**src/rtl/mips_pkg.sv**
```systemverilog
// Shared widths, register-zero constant, write-back entry type and ALU buffer
// state encoding for the write-back scheduler.
package mips_pkg;

  localparam int AW_DEF     = 5;
  localparam int DATA_W_DEF = 32;
  localparam int REG_ZERO   = 0;

  typedef struct packed {
    logic [AW_DEF-1:0]     rd;
    logic [DATA_W_DEF-1:0] data;
  } wb_entry;

  localparam logic [1:0] FIFO_EMPTY = 2'd0;
  localparam logic [1:0] FIFO_ONE   = 2'd1;
  localparam logic [1:0] FIFO_FULL  = 2'd2;

endpackage

```
**src/rtl/regfile_wb_scheduler_wb_fifo.sv**
```systemverilog
// Two-entry in-order buffer for ALU write-backs that lost arbitration.
// Slot 0 is always the head; a dequeue shifts slot 1 forward.
module wb_fifo
  import mips_pkg::*;
#(
  parameter int AW     = AW_DEF,
  parameter int DATA_W = DATA_W_DEF
) (
  input  logic              clk,
  input  logic              arst_n,
  input  logic              enq,
  input  logic [AW-1:0]     enq_rd,
  input  logic [DATA_W-1:0] enq_data,
  input  logic              deq,
  output logic [1:0]        state,
  output logic [AW-1:0]     head_rd,
  output logic [DATA_W-1:0] head_data
);

  logic [1:0]        state_r;
  logic [1:0]        state_nxt_s;
  logic [AW-1:0]     rd0_r;
  logic [AW-1:0]     rd1_r;
  logic [DATA_W-1:0] data0_r;
  logic [DATA_W-1:0] data1_r;

  // Occupancy transitions; enqueue while FULL is excluded by the ready handshake.
  always_comb begin
    state_nxt_s = state_r;
    case (state_r)
      FIFO_EMPTY: begin
        if (enq) state_nxt_s = FIFO_ONE;
        else     state_nxt_s = FIFO_EMPTY;
      end
      FIFO_ONE: begin
        if (enq && !deq)      state_nxt_s = FIFO_FULL;
        else if (!enq && deq) state_nxt_s = FIFO_EMPTY;
        else                  state_nxt_s = FIFO_ONE;
      end
      FIFO_FULL: begin
        if (deq) state_nxt_s = FIFO_ONE;
        else     state_nxt_s = FIFO_FULL;
      end
      default: state_nxt_s = FIFO_EMPTY;
    endcase
  end

  // Occupancy register.
  always_ff @(posedge clk or negedge arst_n) begin
    if (!arst_n) state_r <= FIFO_EMPTY;
    else         state_r <= state_nxt_s;
  end

  // Entry storage: shift on dequeue, fill the first free slot on enqueue.
  always_ff @(posedge clk or negedge arst_n) begin
    if (!arst_n) begin
      rd0_r   <= '0;
      rd1_r   <= '0;
      data0_r <= '0;
      data1_r <= '0;
    end else if (deq) begin
      if (state_r == FIFO_FULL) begin
        rd0_r   <= rd1_r;
        data0_r <= data1_r;
      end else if (enq) begin
        rd0_r   <= enq_rd;
        data0_r <= enq_data;
      end
    end else if (enq) begin
      if (state_r == FIFO_EMPTY) begin
        rd0_r   <= enq_rd;
        data0_r <= enq_data;
      end else begin
        rd1_r   <= enq_rd;
        data1_r <= enq_data;
      end
    end
  end

  assign state     = state_r;
  assign head_rd   = rd0_r;
  assign head_data = data0_r;

endmodule

```
**src/rtl/regfile_wb_scheduler.sv**
```systemverilog
// Write-back scheduler: merges load and ALU results onto one registered
// register-file write port and keeps the issue scoreboard.
module regfile_wb_scheduler
  import mips_pkg::*;
#(
  parameter int DATA_W = DATA_W_DEF,
  parameter int AW     = AW_DEF
) (
  input  logic              clk,
  input  logic              arst_n,
  input  logic              issue_valid,
  input  logic [AW-1:0]     issue_rs,
  input  logic [AW-1:0]     issue_rt,
  input  logic [AW-1:0]     issue_dst,
  input  logic              issue_wr,
  output logic              issue_stall,
  input  logic              mem_wb_valid,
  input  logic [AW-1:0]     mem_wb_rd,
  input  logic [DATA_W-1:0] mem_wb_data,
  input  logic              alu_wb_valid,
  input  logic [AW-1:0]     alu_wb_rd,
  input  logic [DATA_W-1:0] alu_wb_data,
  output logic              alu_wb_ready,
  output logic              RegWr,
  output logic [AW-1:0]     Rd,
  output logic [DATA_W-1:0] busW,
  output logic [2**AW-1:0]  pending
);

  localparam int NREG = 2**AW;

  logic [NREG-1:0]   pending_r;
  logic [NREG-1:0]   pending_nxt_s;
  logic [NREG-1:0]   set_vec_s;
  logic [NREG-1:0]   clr_vec_s;
  logic              reg_wr_r;
  logic [AW-1:0]     rd_r;
  logic [DATA_W-1:0] bus_w_r;

  logic              mem_ok_s;
  logic              alu_ok_s;
  logic              win_s;
  logic [AW-1:0]     win_rd_s;
  logic [DATA_W-1:0] win_data_s;
  logic              fifo_enq_s;
  logic              fifo_deq_s;
  logic [1:0]        fifo_state_s;
  logic [AW-1:0]     head_rd_s;
  logic [DATA_W-1:0] head_data_s;

  wb_fifo #(.AW(AW), .DATA_W(DATA_W)) u_fifo (
    .clk       (clk),
    .arst_n    (arst_n),
    .enq       (fifo_enq_s),
    .enq_rd    (alu_wb_rd),
    .enq_data  (alu_wb_data),
    .deq       (fifo_deq_s),
    .state     (fifo_state_s),
    .head_rd   (head_rd_s),
    .head_data (head_data_s)
  );

  // Register-0 write-backs are accepted but never take a slot.
  assign mem_ok_s     = mem_wb_valid && (mem_wb_rd != AW'(REG_ZERO));
  assign alu_wb_ready = (fifo_state_s != FIFO_FULL);
  assign alu_ok_s     = alu_wb_valid && alu_wb_ready && (alu_wb_rd != AW'(REG_ZERO));

  assign issue_stall = issue_valid &&
                       (pending_r[issue_rs] || pending_r[issue_rt] ||
                        (issue_wr && pending_r[issue_dst]));

  // Fixed-priority arbitration: load, then buffered ALU head, then direct ALU.
  always_comb begin
    win_s      = 1'b0;
    win_rd_s   = mem_wb_rd;
    win_data_s = mem_wb_data;
    fifo_enq_s = 1'b0;
    fifo_deq_s = 1'b0;
    if (mem_ok_s) begin
      win_s      = 1'b1;
      fifo_enq_s = alu_ok_s;
    end else if (fifo_state_s != FIFO_EMPTY) begin
      win_s      = 1'b1;
      win_rd_s   = head_rd_s;
      win_data_s = head_data_s;
      fifo_deq_s = 1'b1;
      fifo_enq_s = alu_ok_s;
    end else if (alu_ok_s) begin
      win_s      = 1'b1;
      win_rd_s   = alu_wb_rd;
      win_data_s = alu_wb_data;
    end else begin
      win_s      = 1'b0;
    end
  end

  // Registered write port; address and data hold while idle.
  always_ff @(posedge clk or negedge arst_n) begin
    if (!arst_n) begin
      reg_wr_r <= 1'b0;
      rd_r     <= '0;
      bus_w_r  <= '0;
    end else begin
      reg_wr_r <= win_s;
      if (win_s) begin
        rd_r    <= win_rd_s;
        bus_w_r <= win_data_s;
      end
    end
  end

  // Scoreboard update: clear on the edge the register file captures the write.
  always_comb begin
    set_vec_s = '0;
    clr_vec_s = '0;
    if (issue_valid && !issue_stall && issue_wr && (issue_dst != AW'(REG_ZERO)))
      set_vec_s[issue_dst] = 1'b1;
    else
      set_vec_s = '0;
    if (reg_wr_r)
      clr_vec_s[rd_r] = 1'b1;
    else
      clr_vec_s = '0;
    pending_nxt_s    = (pending_r & ~clr_vec_s) | set_vec_s;
    pending_nxt_s[0] = 1'b0;
  end

  // Scoreboard register.
  always_ff @(posedge clk or negedge arst_n) begin
    if (!arst_n) pending_r <= '0;
    else         pending_r <= pending_nxt_s;
  end

  assign RegWr   = reg_wr_r;
  assign Rd      = rd_r;
  assign busW    = bus_w_r;
  assign pending = pending_r;

endmodule

```
**config.mk**
```make
export PLATFORM = asap7
export DESIGN_NAME = regfile_wb_scheduler
export DESIGN_NICKNAME = d
export VERILOG_FILES = /design/src/rtl/mips_pkg.sv /design/src/rtl/regfile_wb_scheduler_wb_fifo.sv /design/src/rtl/regfile_wb_scheduler.sv
export SDC_FILE = /design/constraint.sdc
export NUM_CORES = 1
export LEC_CHECK = 0
export BUFFER_PORTS_ARGS = -buffer_cell BUFx4_ASAP7_75t_R
export CORE_UTILIZATION = 58
export CORNER = BC
export CTS_CLUSTER_SIZE = 40
export DETAILED_ROUTE_END_ITERATION = 16
export PLACE_DENSITY = 0.93
export REMOVE_ABC_BUFFERS = 1
export SLEW_MARGIN = 20
export SYNTH_ARGS = -nofsm -noshare
export SYNTH_HDL_FRONTEND = slang
export SYNTH_SLANG_ARGS = --single-unit
```
**constraint.sdc**
```tcl
# times in ps, capacitances in fF
create_clock -name clk -period 280 [get_ports clk]
set_input_delay 14 -clock clk [delete_from_list [all_inputs] [get_ports clk]]
set_output_delay 14 -clock clk [all_outputs]
set_load 10 [all_outputs]
```
After elaboration in Yosys (flattened, before gate mapping):

Index checks and enable logic that the tools add are counted.

* register bits after elaboration: 145

* magnitude comparators: 6
* equal/unequal tests: 3
* mux-type cells: 40
* bitwise operators: 5
* reduce and logical (&&, ||, !) cells: 27

Operator list (count)
* $mux W32: 10
* $mux W5: 8
* $and A32 B32 Y32: 1
* $not A32 Y32: 1
* $or A32 B32 Y32: 1
* $lt A5 B6 Y1 const B: 4
* $bmux W1 S5: 3
* $reduce_bool A5 Y1: 3
* $mux W1: 14
* $logic_and A1 B1 Y1: 12
* $demux W1 S5: 2
* $ge A5 B1 Y1 const B: 2
* $reduce_bool A2 Y1: 4
* $pmux W2 S3: 1
* $reduce_and A3 Y1: 2
* $mux W2: 2
* $logic_not A1 Y1: 3
* $eq A2 B1 Y1 const B: 1
* $eq A2 B2 Y1 const B: 1
* $logic_not A2 Y1: 1
* $logic_or A1 B1 Y1: 2
* $ne A2 B2 Y1 const B: 1
* $not A1 Y1: 2

Depth between registers and ports, before layout:

Gate-level depths: netlist of the first run.

* depth in word-level cells: 11
* gate-level depth with buffers: 11
* depth with buffers taken out: 7

Modules after synthesis:

From an unflattened synthesis of the first run, not the netlist that was laid out.

* cell total of the unflattened synthesis: 941
* area, all modules: 131.934 um^2

By module, submodules not included
* regfile_wb_scheduler: instances 1, cells each 588, area each 73.352 um^2
* wb_fifo: instances 1, cells each 353, area each 58.582 um^2

Worst setup path before layout of the first run:

OpenSTA, ideal clock, no wires.

* path kind: register to output
* start: register pending_r[8], in the netlist pending[8]
* end: output port issue_stall
* arrival: 262.7 ps
* required time: 266.0 ps
* path slack: 3.3 ps
* cell stages (with the launch flop): 9
* path buffers: 1
* cell sequence: DFFASRHQNx1 -> INVx1 -> OA211x2 -> OR3x1 -> AO33x2 -> OR3x1 -> AOI211x1 -> BUFx3 -> NOR2x1

* cells in the longest elaborated chain, start to end: 5
* elaborated cells on any way between the ends: 10
* those cells by class: mux (6); reduce/logical (4)

RTL lines
* start: declaration: line regfile_wb_scheduler.sv:32 `logic [NREG-1:0] pending_r;`
* start signal: assignment: line regfile_wb_scheduler.sv:131 `else pending_r <= pending_nxt_s;`
* $bmux W1 S5, on equally long branches: line regfile_wb_scheduler.sv:69, regfile_wb_scheduler.sv:70
* $mux W1, on equally long branches: line regfile_wb_scheduler.sv:69, regfile_wb_scheduler.sv:70
* $logic_or A1 B1 Y1 or $logic_and A1 B1 Y1 (tied branches): line regfile_wb_scheduler.sv:69, regfile_wb_scheduler.sv:70
* $logic_or A1 B1 Y1 (*): line regfile_wb_scheduler.sv:69 `(pending_r[issue_rs] || pending_r[issue_rt] ||`
* $logic_and A1 B1 Y1 (*): line regfile_wb_scheduler.sv:68 `assign issue_stall = issue_valid &&`
* end: declaration: line regfile_wb_scheduler.sv:16 `output logic issue_stall,`

Mark *: on every way between the ends. The rest lies on a longest branch, timed or not. The select of a mux whose other input is x is not followed.

Final worst setup path of the first run:

* start: register pending_r[12], in the netlist pending[12]
* end: output port issue_stall

Same word-level chain as after synthesis.

==> results of run 1 <==
worst register-to-register path: stages (launching register included):
cell,delay (ps)
DFFASRHQNx1_ASAP7_75t_R,53
NAND2x1_ASAP7_75t_R,10
OA211x2_ASAP7_75t_R,26
OR3x1_ASAP7_75t_R,20
AO33x2_ASAP7_75t_R,28
OR3x1_ASAP7_75t_R,21
AOI211x1_ASAP7_75t_R,15
BUFx3_ASAP7_75t_R,16
BUFx3_ASAP7_75t_R,12
BUFx3_ASAP7_75t_R,22
AO32x1_ASAP7_75t_R,27
report_power, final:
| part | internal [uW] | switching [uW] |
|---|---|---|
| combinational | 1100 | 1340 |
| sequential | 1180 | 285 |
| clock | 430 | 323 |
worst paths after layout:
check,start,end,cells after the start
max in group asynchronous,arst_n,Rd[2]$_DFFE_PN0P_,5
min reg2reg,busW[4]$_DFFE_PN0P_,busW[4]$_DFFE_PN0P_,2
max reg2reg,pending[12]$_DFF_PN0_,pending[21]$_DFF_PN0_,10
min in group asynchronous,arst_n,u_fifo.head_data[14]$_DFFE_PN0P_,5
min,mem_wb_data[20],busW[20]$_DFFE_PN0P_,5
max,pending[12]$_DFF_PN0_,issue_stall,8
logic make-up (layout without fill, tap and decap cells):
kind of cell / Yosys count / count (layout) / share of synthesized area, %
AND/OR/NAND/NOR: 292 / 292 / 20.46
AO/OA/AOI/OAI: 352 / 352 / 27.67
flip-flops: 145 / 145 / 43.48
XOR/XNOR: 1 / 1 / 0.1269
other: 2 / 146 / 0.06920
buffers and inverters: 169 / 550 / 8.189
what timing repair did:
action                                  CTS  global route
pin swaps                                 1             4
resized for setup                         3             0
hold buffers                            214             1
endpoints found under the hold margin   189             1
endpoints found under the setup margin    1             1
setup buffers                            11             4
sequential cells by signal, indices dropped and copies added (netlist names):
signal            count
u_fifo.rd1_r          5
busW                 32
pending              31
u_fifo.data1_r       32
u_fifo.head_rd        5
RegWr                 1
u_fifo.state          2
u_fifo.head_data     32
Rd                    5
cell usage after synthesis:
cell	instances
OR3x1_ASAP7_75t_R	17
AND4x1_ASAP7_75t_R	9
TIELOx1_ASAP7_75t_R	1
AO222x2_ASAP7_75t_R	4
AOI211x1_ASAP7_75t_R	1
OR5x1_ASAP7_75t_R	2
AO32x1_ASAP7_75t_R	26
AO21x1_ASAP7_75t_R	211
XNOR2x2_ASAP7_75t_R	1
NOR3x1_ASAP7_75t_R	1
NAND2x1_ASAP7_75t_R	69
AND2x2_ASAP7_75t_R	31
INVx1_ASAP7_75t_R	95
TIEHIx1_ASAP7_75t_R	1
BUFx2_ASAP7_75t_R	49
AO221x1_ASAP7_75t_R	11
AND3x1_ASAP7_75t_R	27
DFFASRHQNx1_ASAP7_75t_R	145
OR4x1_ASAP7_75t_R	4
INVx2_ASAP7_75t_R	3
BUFx4f_ASAP7_75t_R	4
OR2x2_ASAP7_75t_R	1
OA21x2_ASAP7_75t_R	25
AO211x2_ASAP7_75t_R	1
BUFx6f_ASAP7_75t_R	7
AO21x2_ASAP7_75t_R	22
OA211x2_ASAP7_75t_R	26
AO33x2_ASAP7_75t_R	1
NOR2x1_ASAP7_75t_R	131
BUFx3_ASAP7_75t_R	11
AOI21x1_ASAP7_75t_R	24
per-layer routing:
metal	routed length, um	part of all wire (%)	track usage (%)	vias up
M2	966	26	32.76	6121
M6	0	0	0	0
M5	159	4.2	4.927	0
M3	2012	53	36.21	1456
M1	-	-	-	4147
M7	0	0	0	-
M4	632	17	4.784	173
final cells by class:
class	instances	share of cell area, %
clock buffer	24	2.501
clock inverter	8	0.3743
inverter	98	2.535
multi-input combinational	645	35.64
sequential	145	32.07
tap	108	1.838
tie	146	3.726
timing repair buffer	420	21.31
metrics by stage:
stage               hold WS, ps  setup WS (ps)
floorplan                -2.904         -152.0
global placement          34.27          38.20
detailed placement        34.58          33.57
CTS                      0.3840         -1.767
global route             0.3165         -15.26
finish                    3.364         -6.967
==> qor.txt, run 1 <==
Result of the run - complete, but fails checks
Violated checks - negative setup slack
Final number of setup-violating endpoints - 1
Sort of element at the start of the critical path - flop
Family with the most delay on the worst path - compound AO/OA/AOI/OAI gates
Sort of element at the end of the critical path - output port
Cell with the biggest individual delay on the critical path - DFFASRHQNx1_ASAP7_75t_R
Residual DRC - 0
Number of detailed-route iterations in the first pass - 4
Data required time of the critical path - 266 ps
#FFs+latches synth - 145
Final Hold Violating Endpoints - 0
CTS clk-pin slew, worst paths - 14 ps
Unrepaired setup endpoints after global routing - true
Cts bufs inserted - 17
Worst clock skew - 5.300 ps
Most frequent cells in the layout - BUFx2_ASAP7_75t_R, AO21x1_ASAP7_75t_R, BUFx4_ASAP7_75t_R, DFFASRHQNx1_ASAP7_75t_R, TIEHIx1_ASAP7_75t_R
Final-layout fill cell count - 721
Register-to-Register Setup Slack - 12 ps
Crit path time final - 287.0 ps
Wire length of the first global-routing pass - 5812 um
Power per cell area - 27,200 nW/um^2
Residual antenna-violating net count after detailed routing - 0
Placed cell count - 1,332
Post-synthesis cell type count - 31
Maxcap violations - 0
Nets@finish - 1,568
Starting density of the core - 59.03%
Total standard cell area after synthesis - 126.4 um^2
Cell area reported after detailed placement - 149.4 um^2
Syn_area_per_cell - 0.1315 um^2
Core utilization of the finished layout - 80.03%
Final Worst Setup Slack - -6.967 ps
Non-Filler Instances - 1,594
Kind of critical path - reg -> out
Most area-consuming cells after synthesis - DFFASRHQNx1_ASAP7_75t_R, AO21x1_ASAP7_75t_R, NOR2x1_ASAP7_75t_R
Fraction of the cycle the final worst path needs - 102.5%
Final routed wire length divided by cell count - 2.366 um
Total routed wirelength - 3771 um
Final slew viol count - 0
Library cell used as clock root buffer - BUFx4_ASAP7_75t_R
Synth-to-Final Area Change - 35.58%
Fraction of layout cells with a size suffix above 1 - 38.43%
Post-Synthesis Cells - 961
Commonest non-fill, non-tap cell in the layout - BUFx2_ASAP7_75t_R
Cell-by-cell listing of the critical path - NAND2x1 > OA211x2 > OR3x1 > AO33x2 > OR3x1 > AOI211x1 > NOR2x1 > BUFx6f
Area fraction of the dominant cell type after synthesis - 43.48%
Area of the placeable core - 214.2 um^2
Number of vias per cell after detailed routing - 7.464
Sink Count - 145
Core Rows - 54
Max transition margin - 25.18%
Violation count after the first detailed-route iteration - 375
Worst voltage drop across the vdd grid - 8.842 mV
Yosys warnings - 1
Number of primary I/O pins - 167
Maximum fanout encountered on the critical timing path - 4
Sequential standard cell area - 54.97 um^2
FMAX - 3485 MHz
Max Buffers Root-to-Sink - 2
GRT Residual Overflow - 0
Die boundary height - 16.76 um
Total design power - 4662 uW
Hpwl dp - 2140 um
N_diodes - 0
IO Port Bufs - 165
Horizontal extent of the die - 16.76 um
Global placer's final weighted congestion - 0.6086
Number of buffers and inverters on the critical path - 1
Maximum number of pins on one net before global-route repair - 71
Arrival @ worst endpoint - 273 ps
Die area - 281.0 um^2
Clock tree from TritonCTS - done
Total global-route track usage - 16.18%
Design area - 171.4 um^2
Slew at the pin closest to its max-slew limit - 239.4 ps
Aggregate negative setup slack - -6.967 ps
Multi-input logic area - 61.09 um^2
Maximum level of the CTS H-tree - 4
Number of global-route vias before repair - 11.01k
HP Class - in -> reg
Cell type with the highest aggregate area in the netlist - DFFASRHQNx1_ASAP7_75t_R
Most frequent CP cell - OR3x1_ASAP7_75t_R
Maximum cell stage delay along the critical path - 53 ps
Leakage power - 0.08843 uW
Sequential cell area fraction in the yosys report - 43.48%
Vias - 11.90k
Clock latency at the later pin of the worst-skew pair - 64 ps
Note: power is estimated with default switching activity, not from simulation.
==> run 2: changes to the inputs <==
CORE_UTILIZATION = 59   (was 58)
CTS_BUF_LIST = BUFx4_ASAP7_75t_R   (was unset)
PLACE_DENSITY = 0.94   (was 0.93)
REMOVE_ABC_BUFFERS = unset   (was 1)
==> qor.txt, run 2 (synthesis gave the netlist of run 1 again) <==
Result of the run - complete, but fails checks
Violated checks - negative setup slack
Worst slack on hold paths - 1.388 ps (-1.976 ps)
HP Class - in -> reg
Clock latency at the later pin of the worst-skew pair - 58 ps (-6 ps)
Most frequent cells in the layout - AO21x1_ASAP7_75t_R, BUFx2_ASAP7_75t_R, BUFx4_ASAP7_75t_R, DFFASRHQNx1_ASAP7_75t_R, TIEHIx1_ASAP7_75t_R
Total routed wirelength - 3856 um (+2.3%)
Number of vias per cell after detailed routing - 7.541 (+1.0%)
Wire length of the first global-routing pass - 5788 um (-0.41%)
Clock tree from TritonCTS - done
Global placer's final weighted congestion - 0.5918 (-2.8%)
Area of the placeable core - 208.6 um^2 (-2.6%)
Sort of element at the start of the critical path - flop
Worst Setup Slack post-DPL - 29.00 ps (-4.574 ps)
Max Buffers Root-to-Sink - 2 (unchanged)
Kind of critical path - reg -> out
Number of primary I/O pins - 167 (unchanged)
Cts bufs inserted - 17 (unchanged)
Maximum fanout encountered on the critical timing path - 4 (unchanged)
Power per cell area - 25,830 nW/um^2 (-5.0%)
Max transition margin - 49.99% (+25 points)
Vias - 12.02k (+1.0%)
IO Port Bufs - 165 (unchanged)
GRT Residual Overflow - 0 (unchanged)
Residual DRC - 0 (unchanged)
Residual antenna-violating net count after detailed routing - 0 (unchanged)
M3 Routed Length - 2006 um (-0.30%)
Crit path time final - 290.2 ps (+3.242 ps)
Fraction of the cycle the final worst path needs - 103.6% (+1.2 points)
Maximum number of pins on one net before global-route repair - 55 (-23%)
Maxcap violations - 0 (unchanged)
Final Hold Violating Endpoints - 0 (unchanged)
Fraction of layout cells with a size suffix above 1 - 38.51% (+0.083 points)
Leakage power - 0.08731 uW (-1.3%)
FMAX - 3446 MHz (-1.1%)
Sequential standard cell area - 54.97 um^2 (unchanged)
Slew at the pin closest to its max-slew limit - 160.0 ps (-79.40 ps)
Non-Filler Instances - 1,594 (unchanged)
Core utilization of the finished layout - 81.36% (+1.3 points)
Violation count after the first detailed-route iteration - 355 (-5.3%)
Starting density of the core - 60.59% (+1.6 points)
Final routed wire length divided by cell count - 2.419 um (+2.3%)
Horizontal extent of the die - 16.64 um (-0.75%)
N_diodes - 0 (unchanged)
Placed cell count - 1,327 (-0.38%)
Sort of element at the end of the critical path - output port
Arrival @ worst endpoint - 276 ps (+3 ps)
Maximum level of the CTS H-tree - 4 (unchanged)
Worst clock skew - 3.965 ps (-1.335 ps)
Die area - 276.8 um^2 (-1.5%)
Library cell used as clock root buffer - BUFx4_ASAP7_75t_R
Number of global-route vias before repair - 11.00k (-0.073%)
Final slew viol count - 0 (unchanged)
Synth-to-Final Area Change - 34.28%
M4 routed wirelength - 654 um (+3.5%)
Unrepaired setup endpoints after global routing - true
Worst voltage drop across the vdd grid - 8.169 mV (-7.6%)
Nets@finish - 1,571 (+0.19%)
Hpwl dp - 2199 um (+2.7%)
Number of detailed-route iterations in the first pass - 4 (unchanged)
Multi-input logic area - 61.15 um^2 (about the same)
Data required time of the critical path - 266 ps (about the same)
Final-layout fill cell count - 751 (+4.2%)
Final number of setup-violating endpoints - 1 (unchanged)
Total global-route track usage - 16.36% (+0.18 points)
Sink Count - 145 (unchanged)
Commonest non-fill, non-tap cell in the layout - AO21x1_ASAP7_75t_R
Final Worst Setup Slack - -10.21 ps (-3.242 ps)
Core Rows - 53 (-1.9%)
Die boundary height - 16.64 um (-0.75%)
CTS clk-pin slew, worst paths - 19 ps (+5 ps)
Post-route M2 wirelength - 1001 um (+3.6%)
-- run 2: worst paths after layout --
check / start / to / slack (ps) / cells past startpoint
min: alu_wb_data[27] / u_fifo.data1_r[27]$_DFFE_PN0P_ / 1 / 4
max reg2reg: pending[12]$_DFF_PN0_ / pending[4]$_DFF_PN0_ / 23 / 10
min in group asynchronous: arst_n / Rd[2]$_DFFE_PN0P_ / 10 / 5
max: pending[12]$_DFF_PN0_ / issue_stall / -10 / 10
min reg2reg: busW[25]$_DFFE_PN0P_ / busW[25]$_DFFE_PN0P_ / 48 / 2
max in group asynchronous: arst_n / pending[7]$_DFF_PN0_ / 202 / 5
-- run 2: timing repair --
action,in CTS,in global routing
cloned,1,0
setup endpoints to repair,1,1
hold buffers,189,18
pin swaps,4,1
resized for setup,3,0
setup buffers,24,4
hold endpoints to repair,158,26
-- run 2: power breakdown --
group	leakage, uW	switching [uW]	internal (uW)	total, uW
sequential	0.0164	278	1170	1450
combinational	0.0687	1350	1080	2430
clock	0.00217	322	180	503
-- run 2: per-layer routing --
metal  global-route usage (%)  share of wire [%]  vias up
M1                          -                  -     4152
M2                      34.63                 26     6173
M3                      35.51                 52     1498
M4                      4.330                 17      198
M5                      5.367                5.0        0
M6                          0                  0        0
M7                          0                  0        -
-- run 2: worst max-delay path: stages (launching register included) --
cell and delay, ps:
DFFASRHQNx1_ASAP7_75t_R 54, BUFx3_ASAP7_75t_R 19, NOR2x1_ASAP7_75t_R 7, AO21x1_ASAP7_75t_R 18, AO32x1_ASAP7_75t_R 22, OA21x2_ASAP7_75t_R 17
OR3x1_ASAP7_75t_R 21, AOI211x1_ASAP7_75t_R 17, BUFx6f_ASAP7_75t_R 17, NOR2x2_ASAP7_75t_R 7, BUFx6f_ASAP7_75t_R 17
-- run 2: area by class of cell --
cell class              instances  area share [%]
clock inverters                13          0.6442
flip-flops and latches        145           32.38
repair buffers                423           21.73
inverters                      98           2.551
clock buffers                  18           1.082
well taps                     106           1.821
tie cells                     146           3.762
multi-input cells             645           36.02
-- run 2: through the flow --
step           total power (uW)  setup TNS, ps  cell area [um^2]
6_report                   4385         -10.21             169.7
5_1_grt                    4464         -16.45             169.7
4_1_cts                    4256         -5.495             168.1
3_5_place_dp               3580              0             149.1
3_3_place_gp               3547              0             149.1
2_1_floorplan              3163              0             132.7
==> run 3: changes to the inputs <==
CORE_ASPECT_RATIO = 1.25   (was unset)
TNS_END_PERCENT = 1   (was unset)
==> qor.txt, run 3 (synthesis gave the netlist of run 1 again) <==
Total global-route track usage - 15.38% (-0.98 points)
Arrival @ worst endpoint - 332 ps (+56 ps)
Wire length of the first global-routing pass - 5477 um (-5.4%)
Synth-to-Final Area Change - 32.53%
Residual DRC - 0 (unchanged)
N_diodes - 0 (unchanged)
Maxcap violations - 0 (unchanged)
M4 routed wirelength - 606 um (-7.3%)
GRT Residual Overflow - 0 (unchanged)
Nets@finish - 1,542 (-1.8%)
Final number of setup-violating endpoints - 0 (-1)
Number of detailed-route iterations in the first pass - 4 (unchanged)
Max transition margin - 28.99% (-21 points)
Non-Filler Instances - 1,579 (-0.94%)
Die boundary height - 18.37 um (+10%)
IO Port Bufs - 165 (unchanged)
Violation count after the first detailed-route iteration - 484 (+36%)
Vias - 11.89k (-1.1%)
Horizontal extent of the die - 15.09 um (-9.3%)
Number of primary I/O pins - 167 (unchanged)
Maximum fanout encountered on the critical timing path - 24 (+20)
Global placer's final weighted congestion - 0.6337 (+7.1%)
Multi-input logic area - 61.09 um^2 (about the same)
Critical path origin - u_fifo.state[0]$_DFF_PN0_
End of the worst register-to-register path - u_fifo.data1_r[29]$_DFFE_PN0P_
Placed cell count - 1,338 (+0.83%)
Worst clock skew - 4.331 ps (+0.3659 ps)
Cell depth of the worst flop-to-flop path - 8 (-2)
Sink Count - 145 (unchanged)
Cell area reported after detailed placement - 149.2 um^2 (about the same)
Sort of element at the start of the critical path - flop
CTS clk-pin slew, worst paths - 18 ps (about the same)
Final-layout fill cell count - 771 (+2.7%)
Clock latency at the later pin of the worst-skew pair - 57 ps (about the same)
Kind of critical path - reg -> reg
Most frequent cells in the layout - AO21x1_ASAP7_75t_R, BUFx2_ASAP7_75t_R, BUFx4_ASAP7_75t_R, DFFASRHQNx1_ASAP7_75t_R, TIEHIx1_ASAP7_75t_R
Maximum number of pins on one net before global-route repair - 61 (+11%)
Unrepaired setup endpoints after global routing - true
Data required time of the critical path - 333 ps (+67 ps)
Area of the placeable core - 210.8 um^2 (+1.0%)
Sequential standard cell area - 54.97 um^2 (unchanged)
M3 Routed Length - 2065 um (+2.9%)
Clock tree from TritonCTS - done
Fraction of layout cells with a size suffix above 1 - 37.22% (-1.3 points)
Critical path endpoint - u_fifo.data1_r[29]$_DFFE_PN0P_
Post-route M2 wirelength - 939 um (-6.2%)
Register-to-Register Setup Slack - 1 ps (-22 ps)
Number of global-route vias before repair - 10.76k (-2.1%)
HP Class - in -> reg
Fraction of the cycle the final worst path needs - 99.63% (-4.0 points)
Number of vias per cell after detailed routing - 7.529 (-0.16%)
Core Rows - 60 (+13%)
Max Buffers Root-to-Sink - 2 (unchanged)
Cts bufs inserted - 17 (unchanged)
Crit path time final - 279.0 ps (-11.26 ps)
Power per cell area - 25,710 nW/um^2 (-0.49%)
Design area - 167.5 um^2 (-1.3%)
FMAX - 3585 MHz (+4.0%)
Hpwl dp - 2152 um (-2.2%)
Die area - 277.2 um^2 (+0.14%)
Result of the run - complete, no violations
Total routed wirelength - 3796 um (-1.6%)
Leakage power - 0.08438 uW (-3.4%)
Final Hold Violating Endpoints - 0 (unchanged)
Commonest non-fill, non-tap cell in the layout - AO21x1_ASAP7_75t_R
Worst voltage drop across the vdd grid - 7.793 mV (-4.6%)
Starting density of the core - 59.96% (-0.63 points)
Library cell used as clock root buffer - BUFx4_ASAP7_75t_R
Maximum level of the CTS H-tree - 4 (unchanged)
Final routed wire length divided by cell count - 2.404 um (-0.62%)
Residual antenna-violating net count after detailed routing - 0 (unchanged)
Worst reg2reg startpoint - u_fifo.state[0]$_DFF_PN0_
Slew at the pin closest to its max-slew limit - 227.2 ps (+67.21 ps)
Sort of element at the end of the critical path - flop
Final slew viol count - 0 (unchanged)
==> run 3: changes by cell type in the layout (fill, tap and decap cells not counted) <==
cell,previous run,this run
INVx5_ASAP7_75t_R,3,2
INVx2_ASAP7_75t_R,5,9
NOR2x1_ASAP7_75t_R,130,131
INVx3_ASAP7_75t_R,2,3
BUFx2_ASAP7_75t_R,208,196
BUFx3_ASAP7_75t_R,42,26
INVx4_ASAP7_75t_R,6,2
BUFx6f_ASAP7_75t_R,9,8
NOR2x2_ASAP7_75t_R,1,0
==> run 3: how the worst min path moves through the flow <==
stage                                from                     endpoint  slack [ps]  depth (start not counted)
after floorplan                    arst_n            Rd[0]$_DFFE_PN0P_          -3                          0
after global placement     mem_wb_data[8]          busW[8]$_DFFE_PN0P_          34                          2
after detailed placement  mem_wb_data[14]         busW[14]$_DFFE_PN0P_          34                          2
after CTS                    alu_wb_rd[2]  u_fifo.rd1_r[2]$_DFFE_PN0P_       0.003                          4
after global routing      mem_wb_data[11]         busW[11]$_DFFE_PN0P_          -1                          4
final                     mem_wb_data[11]         busW[11]$_DFFE_PN0P_           1                          4
==> run 3: power breakdown <==
part / switching (uW) / internal [uW] / leakage, uW
Sequential: 287 / 1170 / 0.0164
Combinational: 1330 / 1040 / 0.0659
Clock: 298 / 175 / 0.00201
==> run 3: timing repair <==
action,4_1_cts,5_1_grt
setup endpoints to repair,1,1
setup buffers,13,1
hold buffers,173,23
endpoints found under the hold margin,173,25
pin swaps,0,1
gates resized for setup,1,1
==> run 3: metrics by stage <==
step                      hold slack (ps)  total power [uW]  setup WS (ps)  utilization (%)  setup TNS (ps)
after floorplan                    -2.904              3163          3.303                -               0
after global placement              34.29              3541          31.16            70.76               0
after detailed placement            34.42              3568          28.04            70.76               0
after CTS                        0.002769              4178          3.474            78.61               0
after global routing               -1.041              4382         -6.382            79.46          -9.042
final                               1.205              4307          1.050            79.46               0
==> run 3: final cells by class <==
class	instances	share of cell area (%)
Clock buffer	18	1.097
Clock inverter	13	0.5657
Inverter	98	2.585
Multi-Input combinational cell	645	36.47
Sequential cell	145	32.81
Tap cell	120	2.089
Tie cell	146	3.812
Timing Repair Buffer	394	20.57
==> run 3: per-layer routing <==
metal / track usage, % / part of all wire (%) / vias to the layer above
M1: - / - / 4094
M2: 29.63 / 25 / 6119
M3: 35.06 / 54 / 1471
M4: 4.829 / 16 / 203
M5: 5.229 / 4.9 / 2
M6: 0 / 0 / 0
M7: 0 / 0 / -
==> run 3: worst max-delay path, stage by stage, from the launching register on <==
cell	delay [ps]
DFFASRHQNx1_ASAP7_75t_R	66
INVx1_ASAP7_75t_R	21
OA211x2_ASAP7_75t_R	31
BUFx3_ASAP7_75t_R	28
AND3x2_ASAP7_75t_R	30
BUFx3_ASAP7_75t_R	30
NOR2x1_ASAP7_75t_R	19
AO21x1_ASAP7_75t_R	21
BUFx2_ASAP7_75t_R	14
